===== src/rtl/pipe_add_pkg.sv =====
// Shared constants, helpers and per-stage control record for the pipelined
// carry-lookahead adder.
package pipe_add_pkg;

   localparam int unsigned CLA_GROUP = 4;

   function automatic int unsigned nseg(input int unsigned width, input int unsigned seg);
      return width / seg;
   endfunction

   // Control part of each stage payload; the sum-so-far and remaining operands
   // are width-dependent and live next to it in the stage register.
   typedef struct packed {
      logic valid;
      logic carry;
   } stage_ctrl_t;

endpackage


===== src/rtl/cla_segment.sv =====
// Combinational SEG-bit carry-lookahead adder built from 4-bit generate/propagate
// groups; the group carries are chained, never rippled through full adders.
module cla_segment
   import pipe_add_pkg::*;
#(
   parameter int unsigned SEG = 8
) (
   input  logic [SEG-1:0] a,
   input  logic [SEG-1:0] b,
   input  logic           cin,
   output logic [SEG-1:0] sum,
   output logic           cout,
   output logic           msb_cin
);

   localparam int unsigned NGRP = SEG / CLA_GROUP;

   logic [CLA_GROUP-1:0] g;
   logic [CLA_GROUP-1:0] p;
   logic [CLA_GROUP-1:0] c;
   logic                 carry;

   always_comb begin
      sum     = '0;
      cout    = 1'b0;
      msb_cin = 1'b0;
      g       = '0;
      p       = '0;
      c       = '0;
      carry   = cin;
      for (int j = 0; j < int'(NGRP); j++) begin
         g    = a[j*CLA_GROUP +: CLA_GROUP] & b[j*CLA_GROUP +: CLA_GROUP];
         p    = a[j*CLA_GROUP +: CLA_GROUP] ^ b[j*CLA_GROUP +: CLA_GROUP];
         c[0] = carry;
         c[1] = g[0] | (p[0] & carry);
         c[2] = g[1] | (p[1] & g[0]) | (p[1] & p[0] & carry);
         c[3] = g[2] | (p[2] & g[1]) | (p[2] & p[1] & g[0]) | (p[2] & p[1] & p[0] & carry);
         sum[j*CLA_GROUP +: CLA_GROUP] = p ^ c;
         // the last group's c[3] is the carry into the segment MSB
         msb_cin = c[3];
         carry   = g[3] | (p[3] & g[2]) | (p[3] & p[2] & g[1]) | (p[3] & p[2] & p[1] & g[0])
                 | ((&p) & carry);
      end
      cout = carry;
   end

endmodule


===== src/rtl/pipelined_cla_adder.sv =====
// Pipelined carry-lookahead adder/subtractor: one SEG-bit segment per stage,
// latency NSEG, valid/ready flow control. Optional out_ovf via PIPE_ADD_OVF_EN.
module pipelined_cla_adder
   import pipe_add_pkg::*;
#(
   parameter int unsigned WIDTH = 32,
   parameter int unsigned SEG   = 8
) (
   input  logic             clk,
   input  logic             rst,
   input  logic             in_valid,
   output logic             in_ready,
   input  logic [WIDTH-1:0] in_a,
   input  logic [WIDTH-1:0] in_b,
   input  logic             in_cin,
   input  logic             in_sub,
   output logic             out_valid,
   input  logic             out_ready,
   output logic [WIDTH-1:0] out_sum,
   output logic             out_cout
`ifdef PIPE_ADD_OVF_EN
   ,
   output logic             out_ovf
`endif
);

   localparam int unsigned NSEG = nseg(WIDTH, SEG);

   logic             adv;
   logic [WIDTH-1:0] b_eff;
   logic             cin_eff;

   assign adv      = out_ready | ~out_valid;
   assign in_ready = adv;
   assign b_eff    = in_sub ? ~in_b : in_b;
   assign cin_eff  = in_sub | in_cin;

   // Stage k payload layout: {b_rem, a_rem, sum[k*SEG-1:0]}; each stage consumes
   // the low SEG bits of the remaining operands and appends one sum slice.
   for (genvar k = 0; k < int'(NSEG); k++) begin : g_stage
      localparam int unsigned IN_W = WIDTH - k*SEG;
      localparam int unsigned LO   = k*SEG;
      localparam int unsigned PW   = 2*IN_W + LO;
      localparam int unsigned DW   = PW - SEG;
      localparam int unsigned REM  = IN_W - SEG;

      logic [PW-1:0]  p;
      logic           c_prev;
      logic           v_prev;
      logic [SEG-1:0] seg_sum;
      logic           seg_cout;
      logic           seg_msb_unused;
      logic [DW-1:0]  d_next;
      logic [DW-1:0]  d_q;
      stage_ctrl_t    ctrl_q;

      if (k == 0) begin : g_src
         assign p      = {b_eff, in_a};
         assign c_prev = cin_eff;
         assign v_prev = in_valid;
      end else begin : g_src
         assign p      = g_stage[k-1].d_q;
         assign c_prev = g_stage[k-1].ctrl_q.carry;
         assign v_prev = g_stage[k-1].ctrl_q.valid;
      end

      cla_segment #(.SEG(SEG)) u_seg (
         .a       (p[LO +: SEG]),
         .b       (p[LO + IN_W +: SEG]),
         .cin     (c_prev),
         .sum     (seg_sum),
         .cout    (seg_cout),
         .msb_cin (seg_msb_unused)
      );

      always_comb begin
         d_next = '0;
         for (int i = 0; i < int'(LO); i++) d_next[i] = p[i];
         d_next[LO +: SEG] = seg_sum;
         for (int i = 0; i < int'(REM); i++) begin
            d_next[LO + SEG + i]       = p[LO + SEG + i];
            d_next[LO + SEG + REM + i] = p[LO + IN_W + SEG + i];
         end
      end

      // Whole pipeline shifts or holds together, bubbles included.
      always_ff @(posedge clk or posedge rst) begin
         if (rst) begin
            ctrl_q <= '0;
            d_q    <= '0;
         end else if (adv) begin
            ctrl_q.valid <= v_prev;
            ctrl_q.carry <= seg_cout;
            d_q          <= d_next;
         end
      end

`ifdef PIPE_ADD_OVF_EN
      if (k == int'(NSEG) - 1) begin : g_ovf
         logic ovf_q;
         always_ff @(posedge clk or posedge rst) begin
            if (rst)      ovf_q <= 1'b0;
            else if (adv) ovf_q <= seg_msb_unused ^ seg_cout;
         end
      end
`endif
   end

   assign out_valid = g_stage[NSEG-1].ctrl_q.valid;
   assign out_cout  = g_stage[NSEG-1].ctrl_q.carry;
   assign out_sum   = g_stage[NSEG-1].d_q;
`ifdef PIPE_ADD_OVF_EN
   assign out_ovf   = g_stage[NSEG-1].g_ovf.ovf_q;
`endif

endmodule


===== config.mk =====
export PLATFORM = ihp-sg13g2
export DESIGN_NAME = pipelined_cla_adder
export DESIGN_NICKNAME = d
export VERILOG_FILES = /design/src/rtl/pipe_add_pkg.sv /design/src/rtl/cla_segment.sv /design/src/rtl/pipelined_cla_adder.sv
export SDC_FILE = /design/constraint.sdc
export NUM_CORES = 1
export LEC_CHECK = 0
export BUFFER_PORTS_ARGS = -buffer_cell sg13g2_buf_2
export CAP_MARGIN = 20
export CELL_PAD_IN_SITES_DETAIL_PLACEMENT = 1
export CELL_PAD_IN_SITES_GLOBAL_PLACEMENT = 1
export CORE_MARGIN = 24
export CORE_UTILIZATION = 48
export DETAILED_ROUTE_END_ITERATION = 10
export GPL_TIMING_DRIVEN = 0
export MAX_ROUTING_LAYER = Metal4
export PLACE_DENSITY = 0.89
export REMOVE_ABC_BUFFERS = 1
export SYNTH_ARGS = -nofsm -noshare
export SYNTH_HDL_FRONTEND = slang
export SYNTH_SLANG_ARGS = --single-unit

===== constraint.sdc =====
create_clock -name clk -period 4.95 [get_ports clk]
set_input_delay 0.7425 -clock clk [delete_from_list [all_inputs] [get_ports clk]]
set_output_delay 0.7425 -clock clk [all_outputs]
set_load 0.005 [all_outputs]

==> results_dict.tcl <==
set metrics [dict create \
    status "finished with violations" \
    violations "max-fanout violations" \
    wl_per_cell_um 30.6 \
    drive_gt1_share_pct 16.3 \
    tightest_slew_ns 0.425 \
    antenna_found_initial 0 \
    mostFrequentLayoutCell "dfrbpq_1" \
    tritoncts "done" \
    arrival_ns 2.14 \
    synthSimpleGateAreaFrac_pct 10.3 \
    dp_cells 920 \
    die_w_um 230 \
    dr.pass1.iters 4 \
    worstSetupPathType "input port to output port" \
    fin_skew_ns 0.0147 \
    initial_core_util_pct 49.1 \
    finalCoreUtilization_pct 57.4 \
    ir_drop_mv 5.77 \
    dr_wl_metal3_mm 12.5 \
    leakage_nw 901 \
    drv_fanout 1 \
    core_area_um2 32200 \
    antennaDiodeCount 0 \
    grt_max_degree 17 \
    netlist.area_leader.share_pct 56.9 \
    finalNonFillerCells 977 \
    synth.largest_area_cell "dfrbpq_1" \
    grt_pass1_vias 6773 \
    viasPerCell 6.32 \
    synth_comb_area_leader "multiplexers" \
    cp_max_fo 8 \
    postRouteAntennaNets 0 \
    ioPinCount 105 \
    min_period_over_period_pct 58.3 \
    setup_viol 0 \
    gr-usage-all-layers_pct 10.7 \
    drc 0 \
    metal4WireLength_um 442 \
    synth_ff_type "dfrbpq_1" \
    slew_violations 0 \
    hold_path.class "flop to flop" \
    cts_hold_buf 0 \
    num_vias 6176 \
    tap_cells 0 \
    dpl.hpwl_mm 22.6 \
    power.density_nw_per_um2 326 \
    yosysWarnings 1 \
    required_ns 4.21 \
    yosysSeqAreaShare_pct 56.9 \
    io_buffers 104 \
    syn_area_um2 15800 \
    grt_overflow 0 \
    ys_seq_elements 184 \
    clock.fmax_ghz 0.347 \
    clk_pin_slew_ns 0.03 \
    wl_metal2_mm 16.9 \
    dieArea_um2 52700 \
    most-common-layout-cells "dfrbpq_1 (184), mux2_1 (118), buf_2 (104), nand2_1 (86), buf_1 (83)" \
    clock-sinks 184 \
    crit_path_start_kind "input port" \
    hold_viol 0 \
    cts-root-buf "buf_8" \
    final.min_clock_period_ns 2.89 \
    die_h_um 230 \
    cts_setup_buffers 0 \
    finalSetupTns_ns 0 \
    fin_ws_ns 2.06 \
    clk-insertion-delay-late_ns 0.38 \
    ctsLongestPathBuffers 3 \
    synth_area_per_cell_um2 20.3 \
    ctsResizeCount 0 \
    wirelength_mm 29.9 \
    htreeDepth 5 \
    cts_buffers 49 \
    gp_congestion 0.600 \
    rows 47 \
    area_delta_synth_final_pct 16.8 \
    drtIter0Drc 296 \
    yosys-top-cells-area "dfrbpq_1 (57%), mux2_1 (14%), xnor2_1 (6.4%), o21ai_1 (4.1%), nand2_1 (3.9%)" \
    synth-compound-area-share_pct 7.87 \
    num-nets-final 1041 \
    end_kind "output port" \
    rsz0062_at_grt "false" \
    whs_ns 0.277 \
    synth_mux_area_share_pct 13.5 \
    syn-instance-count 781 \
    post-place-ws_ns 2.03 \
    grt_pass1_wl_mm 47.0 \
    synth.distinct_cells 34 \
    cap_violations 0 \
    synthXorXnorAreaFrac_pct 7.98 \
    slew_headroom_pct 83.1 \
]
==> report_power, final <==
part | switching, mW | internal [mW]
combinational | 0.660 | 0.748
sequential | 0.294 | 2.90
clock | 0.464 | 0.964
==> path summary, 6_finish.rpt <==
kind	start	to	slack (ns)	depth (start not counted)
max	out_ready	in_ready	2.06	10
min	g_stage[0].d_q[45]$_DFFE_PP0P_	g_stage[1].d_q[37]$_DFFE_PP0P_	0.28	2
max reg2reg	out_valid$_DFFE_PP0P_	g_stage[3].c_prev$_DFFE_PP0P_	2.73	13
min reg2reg	g_stage[0].d_q[45]$_DFFE_PP0P_	g_stage[1].d_q[37]$_DFFE_PP0P_	0.28	2
max in group asynchronous	rst	g_stage[2].d_q[20]$_DFFE_PP0P_	3.14	7
min in group asynchronous	rst	g_stage[1].d_q[2]$_DFFE_PP0P_	0.88	4
==> state kept, by name, summed over array words and instances, names as in the netlist <==
register / count
out_sum: 32
g_stage.v_prev: 3
g_stage.d_q: 144
out_valid: 1
out_cout: 1
g_stage.c_prev: 3
==> area by class of cell <==
type,count,area [um^2]
clock inverter,8,43.5
clock buffer,49,1500
multi-input combinational,530,6280
fill,1959,13700
inverter,19,105
timing repair buffer,187,1550
sequential,184,9010
==> logic make-up (layout without fill, tap and decap cells) <==
logic type             after synthesis  after routing
multiplexers                       118            118
XOR/XNOR                            87             87
flip-flops                         184            184
buffers and inverters               67            263
AND/OR/NAND/NOR                    196            196
AO/OA/AOI/OAI                      129            129
==> metrics by stage <==
stage	total power [mW]	cell area (um^2)
after detailed placement	4.61	16900
after global routing	6.32	18500
after floorplan	4.33	15400
after global placement	4.85	16300
final	6.03	18500
after CTS	6.07	18500
==> critical path: stages <==
cell     delay (ns)
buf_2          0.06
nor2b_1        0.14
buf_1          0.18
buf_1          0.23
buf_1          0.16
inv_1          0.06
buf_1          0.16
buf_1          0.17
buf_1          0.15
buf_2          0.10
==> synth_stat cells (all sizes together), types with 2 or more instances <==
cell,count
dfrbpq,184
mux2,118
nand2,86
o21ai,72
xnor2,70
buf,48
nor2,39
a21oi,36
inv,19
xor2,17
and2,11
or2,10
nand3,9
a221oi,8
a22oi,8
nor3,8
nand4,7
nor2b,7
nand2b,6
a21o,5
or3,5
and3,2
nand3b,2
nor4,2
==> routing by layer <==
metal / part of all wire (%) / GRT usage (%)
Metal3: 42 / 11.4
Metal4: 1.5 / 0.142
Metal5: 0 / -
Metal2: 57 / 20.3
Power figures use the tool's default switching activity.
